`src/rtl/gn_axis_byte_packer.sv`:
```
// gn_axis_byte_packer: packs narrow AXI-Stream beats little-endian into wide words, flushing partial words on tlast
module gn_axis_byte_packer #(
    parameter int unsigned P_S_AXIS_DWIDTH = 32'd8,
    parameter int unsigned P_M_AXIS_DWIDTH = 32'd32
) (
    input  logic                                           clk,
    input  logic                                           reset,
    input  logic [P_S_AXIS_DWIDTH-1:0]                     s_axis_tdata,
    input  logic                                           s_axis_tvalid,
    input  logic                                           s_axis_tlast,
    output logic                                           s_axis_tready,
    output logic [P_M_AXIS_DWIDTH-1:0]                     m_axis_tdata,
    output logic [P_M_AXIS_DWIDTH/P_S_AXIS_DWIDTH-1:0]     m_axis_tkeep,
    output logic                                           m_axis_tlast,
    output logic                                           m_axis_tvalid,
    input  logic                                           m_axis_tready
);
    localparam int unsigned S  = P_S_AXIS_DWIDTH;
    localparam int unsigned M  = P_M_AXIS_DWIDTH;
    localparam int unsigned N  = M / S;
    localparam int unsigned IW = $clog2(N);
    localparam int unsigned AW = M - S;
    logic [IW-1:0] idx_q, idx_d;
    logic [AW-1:0] acc_q, acc_d;
    logic [M-1:0]  data_q, data_d, lane_w, word_w;
    logic [N-1:0]  keep_q, keep_d, keep_w;
    logic          last_q, last_d, valid_q, valid_d, accept, complete;
    assign s_axis_tready = !reset && (!valid_q || m_axis_tready);
    assign accept        = s_axis_tvalid && s_axis_tready;
    assign complete      = accept && (s_axis_tlast || idx_q == IW'(N - 1));
    assign lane_w        = M'(s_axis_tdata) << (32'(idx_q) * S);
    // accumulator lanes at and above idx are always zero, so OR-ing places the beat
    assign word_w        = {{S{1'b0}}, acc_q} | lane_w;
    for (genvar k = 0; k < N; k++) begin : g_keep
        assign keep_w[k] = idx_q >= IW'(k);
    end
    always_comb begin
        idx_d   = complete ? '0 : accept ? idx_q + 1'b1 : idx_q;
        acc_d   = complete ? '0 : accept ? acc_q | lane_w[AW-1:0] : acc_q;
        data_d  = complete ? word_w : data_q;
        keep_d  = complete ? keep_w : keep_q;
        last_d  = complete ? s_axis_tlast : last_q;
        valid_d = complete || (valid_q && !m_axis_tready);
    end
    always_ff @(posedge clk) begin
        if (reset) begin
            idx_q   <= '0;
            acc_q   <= '0;
            data_q  <= '0;
            keep_q  <= '0;
            last_q  <= 1'b0;
            valid_q <= 1'b0;
        end else begin
            idx_q   <= idx_d;
            acc_q   <= acc_d;
            data_q  <= data_d;
            keep_q  <= keep_d;
            last_q  <= last_d;
            valid_q <= valid_d;
        end
    end
    assign m_axis_tdata  = data_q;
    assign m_axis_tkeep  = keep_q;
    assign m_axis_tlast  = last_q;
    assign m_axis_tvalid = valid_q;
endmodule

```
`config.mk`:
```
export PLATFORM = ihp-sg13g2
export DESIGN_NAME = gn_axis_byte_packer
export DESIGN_NICKNAME = d
export VERILOG_FILES = /design/src/rtl/gn_axis_byte_packer.sv
export SDC_FILE = /design/constraint.sdc
export NUM_CORES = 1
export LEC_CHECK = 0
export BUFFER_PORTS_ARGS = -buffer_cell sg13g2_buf_2
export CAP_MARGIN = 15
export CORE_ASPECT_RATIO = 0.8
export CORE_MARGIN = 30
export CORE_UTILIZATION = 30
export DETAILED_ROUTE_END_ITERATION = 8
export GPL_TIMING_DRIVEN = 0
export PLACE_DENSITY = 0.47
export SLEW_MARGIN = 40
export SYNTH_ARGS = -nofsm -noshare
export SYNTH_HDL_FRONTEND = slang
export SYNTH_SLANG_ARGS = --single-unit
```
`constraint.sdc`:
```
create_clock -name clk -period 0.93 [get_ports clk]
set_input_delay 0.0465 -clock clk [delete_from_list [all_inputs] [get_ports clk]]
set_output_delay 0.0465 -clock clk [all_outputs]
set_load 0.005 [all_outputs]
```
# Word level (Yosys, flattened, before mapping)
# Index checks and enable logic that the tools add are counted.
# Widths: inputs -> output; s select.
dict set report word_totals {
  in_bits 13
  output_inout_bits 39
  register_bits 64
  elab_cells 25
}
dict set report classes {
  bitwise_logic 2
  n_reduce_logical 11
  eq_ne 1
  add_sub_neg 1
  magnitude_cmp 3
  n_shift 1
}
# operator n
set op_table {}
lappend op_table {{$or 24x32->32} 1}
lappend op_table {{$shl 8x5->32} 1}
lappend op_table {{$or 24x24->24} 1}
lappend op_table {{$ge 2x2->1 const B} 2}
lappend op_table {{$logic_and 1x1->1} 4}
lappend op_table {{$logic_not 1->1} 3}
lappend op_table {{$logic_or 1x1->1} 3}
lappend op_table {{$add 2x1->2 const B} 1}
lappend op_table {{$eq 2x2->1 const B} 1}
lappend op_table {{$ge 2x1->1 const B} 1}
lappend op_table {{$reduce_or 2->1} 1}

# Logic depth before layout (Yosys ltp)
# Gate-level depths: netlist (run 1).
dict set report logic_depth {
  ltp_word 6
  ltp_mapped 8
  depth_no_buf 4
}

# Least setup slack after synthesis (run 1)
# OpenSTA, ideal clock, no wires.
dict set report synth_path {
  kind {register -> register}
  startpoint {register valid_q, in the netlist m_axis_tvalid}
  endpoint {register data_q[25], in the netlist m_axis_tdata[25]}
  arrival_time_ns 0.918
  n_path_buf 3
  synth_period_minus_slack_ns 1.046
  setup_slack_ns -0.116
  setup_ns 0.128
  stages_incl_launch_ff 8
  required_ns 0.802
  path_cell_list {dfrbpq_1 > nor2b_1 > buf_1 > nor3_2 > or2_1 > buf_2 > buf_2 > o21ai_1}
}
dict set report synth_via {
  elab_chain_len 5
}
# element line
set synth_rtl {}
lappend synth_rtl {{start, declared} 27} ;# logic last_q, last_d, valid_q, valid_d, accept, complete;
lappend synth_rtl {{start signal, assigned} 59} ;# valid_q <= valid_d;
lappend synth_rtl {{$logic_not 1->1} 28} ;# assign s_axis_tready = !reset && (!valid_q || m_axis_tready);
lappend synth_rtl {{$logic_or 1x1->1} 28}
lappend synth_rtl {{$logic_and 1x1->1} 28}
lappend synth_rtl {{$logic_and 1x1->1} 29} ;# assign accept = s_axis_tvalid && s_axis_tready;
lappend synth_rtl {{$logic_and 1x1->1} 30} ;# assign complete = accept && (s_axis_tlast || idx_q == IW'(N - 1));
lappend synth_rtl {{end signal, assigned} 56} ;# data_q <= data_d;
lappend synth_rtl {{end, declared} 25} ;# logic [M-1:0] data_q, data_d, lane_w, word_w;
# No other way between the ends.
# A chain may end at the register's enable or synchronous reset.

# Final worst setup path (run 1)
dict set report layout_path {
  startpoint {register idx_q[0]}
  endpoint {register acc_q[18]}
}
dict set report layout_via {
  elab_chain_len 4
  elab_cells_between_ends 6
  classes_between {eq/ne (1); shift (1); bitwise (1); reduce/logical (3)}
}
# element line
set layout_rtl {}
lappend layout_rtl {{start, declared} 23} ;# logic [IW-1:0] idx_q, idx_d;
lappend layout_rtl {{start signal, assigned} 54} ;# idx_q <= idx_d;
lappend layout_rtl {{parallel branches: the longest is 4 deep, another holds $shl 8x5->32} n/a}
lappend layout_rtl {{end signal, assigned} 48} ;# acc_q <= '0;
lappend layout_rtl {{end signal, assigned} 55} ;# acc_q <= acc_d;
lappend layout_rtl {{end, declared} 24} ;# logic [AW-1:0] acc_q, acc_d;
# Several ways; the timed one is not identified.

==> metrics, run 1 <==
fin nets=489; Routed Antenna Nets=0; Mapped Avg Cell Area=17.5 sq um; Sw Share=between 10% and 20%; peak supply drop=11.3 mV; Max Cap Viol=0; Critical Path AT=around 1200 ps; Die Area=0.0363 sq mm; P&R area growth vs syn=64.6%; worst skew pair latency=a little under 300 ps; Power Dens Cells=952 mW/mm^2; CP Launch Point=idx_q[0]$_SDFFE_PP0P_; final setup vio count=64; LEAKAGE=581 nW; Pwr Total=about 8.0 mW; clk root buf=buf_8; Iter 0 DRT Violations=91; Initial Util=30.9%; total global routing overflow=0; drt wl/cell=27.1 um; Die X=206 um; Sink Count=64; Mapped Cells=291; Taps Inserted=0; Ys Warns=1; I/O pin cnt=52; Setup Skew=7.26 ps; crit path to=acc_q[18]$_SDFFE_PP0P_; sequential area share after synthesis=61.5%; leading cell type in the layout, fill and taps excluded=tiehi; violated checks=max-fanout violations, negative setup slack; TritonCTS clock tree=built; Slew HR=88.6%; Core Area=0.0165 sq mm; largest net degree at the start of global routing=17; final worst path period share=113%; worst reg2reg setup slack=-120 ps; fmax=0.952 GHz; first-pass GRT wire length=18.5 mm; worst reg2reg path depth=7; final worst slack=-121 ps; library cells used by synthesis=21; layout cell share with drive strength beyond 1=43.5%; CP Class=reg -> reg; Initial DRT Pass Iterations=4; Worst setup SP type=flop; max-slew violations=0; drc violations=0; initial antenna violation count=0; minimum clock period=1050 ps; Worst Path Max Fanout=8; H-tree depth=4; pins over their fanout limit=1; GP Congestion=0.482; sequential power share=about half; RR Endpoint=acc_q[18]$_SDFFE_PP0P_; Post-Route WL=12.9 mm; pre-CTS WS=-539 ps; hpwl dp=9.15 mm; final hold violations=0; total CTS buffers=17; share of Yosys cell area claimed by the top area cell type=61.5%; antenna cells=0; Synth area leader=dfrbpq_1; Sequential cell area=~0.0031 sq mm; vias per inst=approximately 5.1; clock buffer depth=2; vias=2428; Worst EP required=approximately 1100 ps; Net Switching=1.28 mW; origin of the critical flop-to-flop path=idx_q[0]$_SDFFE_PP0P_; fillers=927; synth top area cells=dfrbpq_1 (61%), a21oi_1 (9.1%), nor2_1 (8.1%); GRT Total Usage=4.65%; Power Internal=6.70 mW; clock share of power=44.3%; Multi-input gate area=0.00216 sq mm; Gate power share=7.4%; Tightest Hold Check Type=in -> reg; status=finished with violations; vias in the first global route=2650; flops & latches, synth=64; PortBufs=50; Clock transition at path regs=30 ps; endpoint class of the critical path=flop; RSZ-0062 raised after global routing=yes; most frequent cells in the layout=tiehi (64), dfrbpq_1 (61), buf_2 (58); Rows=30; die height=177 um; worst slew pin tran=between 200 and 300 ps; synthesized cell area=0.00510 sq mm
[power groups by stage]
| stage | Sequential (mW) | Combinational [mW] | Clock (mW) |
|---|---|---|---|
| finish | 3.86 | 0.590 | 3.54 |
| global route | 3.86 | 0.642 | 3.69 |
| CTS | 3.86 | 0.491 | 3.58 |
| detailed placement | 3.88 | 0.350 | 0 |
| global placement | 3.88 | 0.335 | 0 |
| floorplan | 3.88 | 0.184 | 0 |
[worst min path at each step]
stage / from / cells after the start / endpoint / slack (ps)
floorplan: s_axis_tdata[0] / 2 / m_axis_tdata[24]$_SDFFE_PP0P_ / 140
global placement: reset / 2 / m_axis_tdata[9]$_SDFFE_PP0P_ / 260
detailed placement: acc_q[20]$_SDFFE_PP0P_ / 2 / acc_q[20]$_SDFFE_PP0P_ / 270
CTS: s_axis_tdata[1] / 3 / m_axis_tdata[25]$_SDFFE_PP0P_ / 4
global route: s_axis_tdata[1] / 3 / acc_q[1]$_SDFFE_PP0P_ / -9
finish: s_axis_tdata[1] / 3 / m_axis_tdata[25]$_SDFFE_PP0P_ / 1
[cell type report]
cell class	count	area share, %
Sequential cell	64	37.4
Buffer	13	2.98
Timing Repair Buffer	107	18.6
Inverter	11	0.757
Tie cell	64	5.54
Multi-Input combinational cell	198	25.8
Clock buffer	17	8.93
[registers in the layout, indices dropped and copies added, names as in the netlist]
name and cells:
m_axis_tdata 32, acc_q 24, m_axis_tkeep 4, idx_q 2
m_axis_tlast 1, m_axis_tvalid 1
[critical path, stage by stage (launching register included)]
cell and delay, ps:
dfrbpq_2 190, buf_8 80, buf_8 70, buf_2 70, nor4_2 200, buf_8 150, a21oi_1 90, nor2_2 60
[Yosys cell counts]
library cell and n:
dfrbpq_1 64, nor2_1 57, a21oi_1 51, nor3_1 25, and2_1 24, buf_1 12
inv_1 11, nand2_1 9, o21ai_1 8, nor2b_1 6, buf_2 5, nor4_2 4
nand2b_1 3, or2_1 3, mux2_1 2, nand3_1 2, a21o_1 1, a221oi_1 1
a22oi_1 1, nor3_2 1, tiehi 1
[per-layer routing]
metal	track usage (%)	part of all wire, %	wire length, um
Metal2	10.5	54	6900
Metal3	8.30	46	5890
Metal4	0.0242	0.60	77
Metal5	0	0	0
[stage by stage]
stage,util (%),setup TNS (ps),cell area [sq um],hold WS (ps),std cells
3_3_place_gp,36.7,-12300,6060,264,404
5_1_grt,50.9,-8950,8390,-9.08,474
3_5_place_dp,37.4,-27750,6170,273,420
6_report,50.9,-5050,8390,1.36,474
2_1_floorplan,-,-23.2,5600,142,354
4_1_cts,47.2,-5890,7780,4.29,458
[repair_timing]
action	4_1_cts	5_1_grt
hold buffers	7	0
endpoints found under the setup margin	65	65
setup buffers	17	19
pin swaps	49	31
resized for setup	105	71
endpoints found under the hold margin	8	0
[logic make-up after synthesis]
group / Yosys count / share of synthesized area (%)
mux: 2 / 0.712
simple gates: 134 / 22.6
flops: 64 / 61.5
compound gates: 62 / 11.2
buf+inv: 28 / 3.77
other cells: 1 / 0.142
(Power assumes the default switching activity.)
==> run 2, diff against run 1 <==
--- a/config.mk
+++ b/config.mk
@@ -11,4 +11,5 @@
 export CORE_MARGIN = 30
 export CORE_UTILIZATION = 30
+export CTS_BUF_LIST = sg13g2_buf_16
 export DETAILED_ROUTE_END_ITERATION = 8
 export GPL_TIMING_DRIVEN = 0
==> constraint.sdc (replaced) <==
create_clock -name clk -period 0.93 [get_ports clk]
set_input_delay 0.093 -clock clk [delete_from_list [all_inputs] [get_ports clk]]
set_output_delay 0.093 -clock clk [all_outputs]
set_load 0.005 [all_outputs]
==> metrics, run 2 (synthesis gave the netlist of run 1 again) <==
P&R area growth vs syn=65.4% (was 64.6%); drt wl/cell=27.8 um (was 27.1 um); die height=177 um (unchanged); fin nets=482 (was 489); Taps Inserted=0 (unchanged); Multi-input gate area=0.00212 sq mm (was 0.00216 sq mm); Slew HR=89.5% (was 88.6%); final worst path period share=113% (about the same); PortBufs=50 (unchanged); Die X=206 um (unchanged); TritonCTS clock tree=built (unchanged); I/O pin cnt=52 (unchanged); Setup Skew=7.99 ps (was 7.26 ps); Max Cap Viol=0 (unchanged); violated checks=max-fanout violations, negative setup slack (unchanged); initial antenna violation count=0 (unchanged); Core Util, Final=51.1% (was 50.9%); Worst EP required=1020 ps (was 1100 ps); worst slew pin tran=264 ps (was 285 ps); Sequential cell area=0.00314 sq mm (about the same); fillers=934 (was 927); RR Endpoint=m_axis_tdata[30]$_SDFFE_PP0P_ (was acc_q[18]$_SDFFE_PP0P_); Post-Route WL=13.0 mm (was 12.9 mm); pins over their fanout limit=1 (unchanged); Core Area=0.0165 sq mm (unchanged); worst reg2reg path depth=8 (was 7); Rows=30 (unchanged); Tightest Hold Check Type=in -> reg (unchanged); Power Dens Cells=959 mW/mm^2 (was 952 mW/mm^2); Min-Delay Path Depth=3 (unchanged); final worst slack=-120 ps (was -121 ps); GP Congestion=0.485 (was 0.482); Worst setup SP type=flop (unchanged); RSZ-0062 raised after global routing=yes (unchanged); Placed Cells=420 (unchanged); origin of the critical flop-to-flop path=idx_q[0]$_SDFFE_PP0P_ (unchanged); GRT Total Usage=4.74% (was 4.65%); GR peak layer=Metal2 (unchanged); Critical Path AT=1140 ps (was 1220 ps); H-tree depth=4 (unchanged); max-slew violations=0 (unchanged); hold path start=s_axis_tdata[5] (was s_axis_tdata[1]); clock buffer depth=2 (unchanged); Iter 0 DRT Violations=77 (was 91); clk root buf=buf_16 (was buf_8); Initial DRT Pass Iterations=4 (unchanged); leading cell type in the layout, fill and taps excluded=tiehi (unchanged); status=finished with violations (unchanged); Sink Count=64 (unchanged); vias=2398 (was 2428); Die Area=0.0363 sq mm (unchanged); non-filler instance count after layout=467 (was 474); final setup vio count=60 (was 64); endpoint class of the critical path=flop (unchanged); hpwl dp=9.18 mm (was 9.15 mm); Hold EP=m_axis_tdata[29]$_SDFFE_PP0P_ (was m_axis_tdata[25]$_SDFFE_PP0P_); CP Class=reg -> reg (unchanged); most frequent cells in the layout=tiehi (64), dfrbpq_1 (62), buf_2 (57) (was tiehi (64), dfrbpq_1 (61), buf_2 (58)); largest net degree at the start of global routing=17 (unchanged); antenna cells=0 (unchanged); drc violations=0 (unchanged); LEAKAGE=579 nW (was 581 nW); first-pass GRT wire length=18.4 mm (was 18.5 mm); fmax=0.952 GHz (about the same); peak supply drop=10.3 mV (was 11.3 mV); critical path cell sequence=buf_8, a21oi_2, nor3_2, or2_1, buf_8, buf_16, buf_16, o21ai_1 (was buf_8, buf_8, buf_2, nor4_2, buf_8, a21oi_1, nor2_2); Critical Path Slowest Stage Cell=dfrbpq_2 (was nor4_2); pre-CTS WS=-545 ps (was -539 ps); max FFs per register=32 (unchanged); vias in the first global route=2559 (was 2650); total CTS buffers=17 (unchanged); crit-path max cell delay=200 ps (about the same); Initial Util=30.9% (unchanged); Metal4 Use GR=0% (was 0.0242%); worst reg2reg setup slack=-120 ps (about the same); Clock transition at path regs=20 ps (was 30 ps); routing usage on Metal3=8.10% (was 8.30%); Fin Hold WS=115 ps (was 1.36 ps); total global routing overflow=0 (unchanged); minimum clock period=1050 ps (about the same); worst skew pair latency=210 ps (was 290 ps); vias per inst=5.13 (was 5.12); Routed Antenna Nets=0 (unchanged); final hold violations=0 (unchanged); Worst Path Max Fanout=8 (unchanged); layout cell share with drive strength beyond 1=41.1% (was 43.5%); Metal2 Use GR=11.2% (was 10.5%)
## run 2: changes by cell type in the layout (fill, tap and decap cells not counted), moves of 2 or more
cell / before / now
a21oi_2: 20 / 9
a21oi_1: 31 / 42
nor3_1: 10 / 4
nand2_1: 5 / 7
buf_8: 27 / 17
nand2_2: 4 / 2
nor2_2: 43 / 39
nor2_1: 14 / 18
dlygate4sd3_1: 7 / 1
buf_16: 25 / 34
nor3_2: 16 / 22
## run 2: metrics by stage
step	area (sq um)	TNS (ps)	power, mW
floorplan	5610	-63.3	4.07
global placement	6060	-13430	4.22
detailed placement	6180	-28380	4.24
CTS	7600	-6050	8.00
global route	8430	-7680	8.30
finish	8430	-5110	8.09
## run 2: critical path, delay by kind of cell (launching register included)
kind,cells,cell delay [ps]
AOI/OAI and AO/OA,2,120
buffers and inverters,4,340
DFF,1,200
and+or+nand+nor,2,270
## run 2: routing by layer
layer	vias up	share of wire (%)	wire length, um
Metal5	-	0	0
Metal4	0	0.32	41
Metal3	10	45	5830
Metal2	1072	55	7110
Metal1	1316	-	-
## run 2: repair_timing
action / CTS / global route
setup buffers: 16 / 16
pin swaps: 24 / 44
endpoints found under the hold margin: 1 / 0
hold buffers: 1 / 0
resized for setup: 78 / 92
setup endpoints to repair: 65 / 65
## run 2: cell type report
type                            instances  share of cell area, %
Timing Repair Buffer                   98                   16.7
Multi-Input combinational cell        198                   25.2
Buffer                                 15                   5.40
Clock buffer                           17                   9.15
Tie cell                               64                   5.51
Inverter                               11                  0.796
Sequential cell                        64                   37.2
## run 2: report_power, final
part | internal, mW | switching [mW] | total [mW]
Combinational | 0.318 | 0.281 | 0.599
Sequential | 3.83 | 0.0269 | 3.86
Clock | 2.63 | 0.997 | 3.63
## run 2: how the worst max path moves through the flow
| stage | from | end | slack [ps] | cells past startpoint |
|---|---|---|---|---|
| after detailed placement | idx_q[0]$_SDFFE_PP0P_ | m_axis_tdata[25]$_SDFFE_PP0P_ | -550 | 9 |
| after CTS | m_axis_tvalid$_SDFF_PP0_ | m_axis_tdata[25]$_SDFFE_PP0P_ | -140 | 8 |
| after floorplan | m_axis_tvalid$_SDFF_PP0_ | m_axis_tdata[25]$_SDFFE_PP0P_ | -7 | 7 |
| after global placement | reset | m_axis_tlast$_SDFFE_PP0P_ | -310 | 6 |
| after global routing | m_axis_tvalid$_SDFF_PP0_ | m_axis_tdata[27]$_SDFFE_PP0P_ | -190 | 7 |
| final | idx_q[0]$_SDFFE_PP0P_ | m_axis_tdata[30]$_SDFFE_PP0P_ | -120 | 8 |
==> run 3, diff against run 2 <==
CORE_MARGIN = default   (was 30)
SKIP_CTS_REPAIR_TIMING = 1   (was default)
==> metrics, run 3 (synthesis gave the netlist of run 1 again) <==
Core Area=0.0165 sq mm (unchanged); Sink Count=64 (unchanged); RR Endpoint=acc_q[12]$_SDFFE_PP0P_ (was m_axis_tdata[30]$_SDFFE_PP0P_); Min-Delay Path Depth=2 (was 3); Critical Path Slowest Stage Cell=nor3_2 (was dfrbpq_2); Worst EP required=1030 ps (was 1020 ps); largest net degree at the start of global routing=17 (unchanged); status=finished with violations (unchanged); crit-path max cell delay=190 ps (was 200 ps); Metal4 Use GR=0% (unchanged); violated checks=max-fanout violations, negative setup slack (unchanged); total global routing overflow=0 (unchanged); LEAKAGE=606 nW (was 579 nW); CP Launch Point=m_axis_tvalid$_SDFF_PP0_ (was idx_q[0]$_SDFFE_PP0P_); drt wl/cell=25.1 um (was 27.8 um); Post-Route WL=11.3 mm (was 13.0 mm); Rows=30 (unchanged); Pwr Total=7.93 mW (was 8.09 mW); die height=152 um (was 177 um); final hold violations=0 (unchanged); Power Dens Cells=1030 mW/mm^2 (was 959 mW/mm^2); max FFs per register=32 (unchanged); Max Cap Viol=0 (unchanged); RSZ-0062 raised after global routing=yes (unchanged); critical path cell sequence=nor2b_2, buf_16, nor3_2, or2_2, buf_4, buf_8, nor2_1 (was buf_8, a21oi_2, nor3_2, or2_1, buf_8, buf_16, buf_16, o21ai_1); Tightest Hold Check Type=in -> reg (unchanged); crit path to=acc_q[12]$_SDFFE_PP0P_ (was m_axis_tdata[30]$_SDFFE_PP0P_); Worst Path Max Fanout=8 (unchanged); layout cell share with drive strength beyond 1=35.2% (was 41.1%); final setup vio count=60 (unchanged); initial antenna violation count=0 (unchanged); vias per inst=5.10 (was 5.13); non-filler instance count after layout=452 (was 467); Iter 0 DRT Violations=101 (was 77); total CTS buffers=17 (unchanged); hpwl dp=8.37 mm (was 9.18 mm); fmax=0.907 GHz (was 0.952 GHz); Routed Antenna Nets=0 (unchanged); first-pass GRT wire length=17.2 mm (was 18.4 mm); critical path depth=7 (was 8); Die Area=0.0274 sq mm (was 0.0363 sq mm); pins over their fanout limit=1 (unchanged); Initial Util=30.9% (unchanged); max-slew violations=0 (unchanged); final worst path period share=119% (was 113%); Die X=181 um (was 206 um); GRT Total Usage=5.78% (was 4.74%); PortBufs=50 (unchanged); fin nets=467 (was 482); worst skew pair latency=210 ps (about the same); worst reg2reg path depth=7 (was 8); most frequent cells in the layout=tiehi (64), dfrbpq_1 (62), buf_2 (58) (was tiehi (64), dfrbpq_1 (62), buf_2 (57)); P&R area growth vs syn=51.2% (was 65.4%); I/O pin cnt=52 (unchanged); Metal2 Use GR=13.5% (was 11.2%); Slew HR=90.7% (was 89.5%); final worst slack=-172 ps (was -120 ps); routing usage on Metal3=9.93% (was 8.10%); H-tree depth=4 (unchanged); Clock transition at path regs=20 ps (about the same); worst reg2reg setup slack=-170 ps (was -120 ps); Setup Skew=3.66 ps (was 7.99 ps); clk root buf=buf_16 (unchanged); peak supply drop=10.4 mV (was 10.3 mV); Placed Cells=420 (unchanged); Initial DRT Pass Iterations=4 (unchanged); clock buffer depth=2 (unchanged); Critical path buffers and inverters=3 (was 4); leading cell type in the layout, fill and taps excluded=tiehi (unchanged); TritonCTS clock tree=built (unchanged); GR peak layer=Metal2 (unchanged); CP top delay family=simple AND/OR/NAND/NOR gates (was buffers and inverters); CP Class=reg -> reg (unchanged); Worst setup SP type=flop (unchanged); Critical Path AT=1200 ps (was 1140 ps); Fin Hold WS=22.1 ps (was 115 ps); vias in the first global route=2528 (was 2559); antenna cells=0 (unchanged); endpoint class of the critical path=flop (unchanged); vias=2307 (was 2398); worst slew pin tran=233 ps (was 264 ps); drc violations=0 (unchanged); Taps Inserted=0 (unchanged); minimum clock period=1100 ps (was 1050 ps); origin of the critical flop-to-flop path=m_axis_tvalid$_SDFF_PP0_ (was idx_q[0]$_SDFFE_PP0P_); GP Congestion=0.476 (was 0.485)
[run 3: cell count changes in the layout (fill, tap and decap cells not counted), sizes merged]
cell	before	now
buf	129	115
dlygate4sd3	1	0
[run 3: layout make-up]
cell class / instances / area [sq um]
Buffer: 13 / 167
Timing Repair Buffer: 85 / 1100
Inverter: 11 / 61.7
Sequential cell: 64 / 3140
Clock buffer: 17 / 771
Multi-Input combinational cell: 198 / 2010
Fill cell: 975 / 8790
Tie cell: 64 / 464
[run 3: per-layer routing]
layer   wire length [um]  share of wire (%)  vias up
Metal1                 -                  -     1281
Metal2              5810                 51      992
Metal3              5270                 46       34
Metal4               247                2.2        0
Metal5                 0                  0        -
[run 3: power by group]
part           total [mW]  internal (mW)  switching, mW
clock network        3.61           2.63          0.981
logic               0.458          0.220          0.238
registers            3.86           3.83         0.0262
total                7.93           6.68           1.24
[run 3: worst min-delay path by stage]
stage | startpoint | end | slack [ps]
after floorplan | s_axis_tdata[0] | m_axis_tdata[24]$_SDFFE_PP0P_ | 190
after global placement | acc_q[23]$_SDFFE_PP0P_ | acc_q[23]$_SDFFE_PP0P_ | 270
after detailed placement | reset | m_axis_tdata[9]$_SDFFE_PP0P_ | 240
after CTS | reset | m_axis_tdata[9]$_SDFFE_PP0P_ | 6
after global routing | reset | m_axis_tdata[9]$_SDFFE_PP0P_ | 10
final | reset | m_axis_tdata[9]$_SDFFE_PP0P_ | 20
[run 3: stage by stage]
step | area [sq um] | utilization (%) | TNS [ps] | setup slack, ps
2_1_floorplan | 5610 | - | -63.3 | -6.61
3_3_place_gp | 6060 | 36.8 | -12380 | -257
6_report | 7710 | 46.7 | -7390 | -172
5_1_grt | 7710 | 46.7 | -11380 | -241
4_1_cts | 6950 | 42.1 | -28240 | -553
3_5_place_dp | 6180 | 37.5 | -27440 | -535
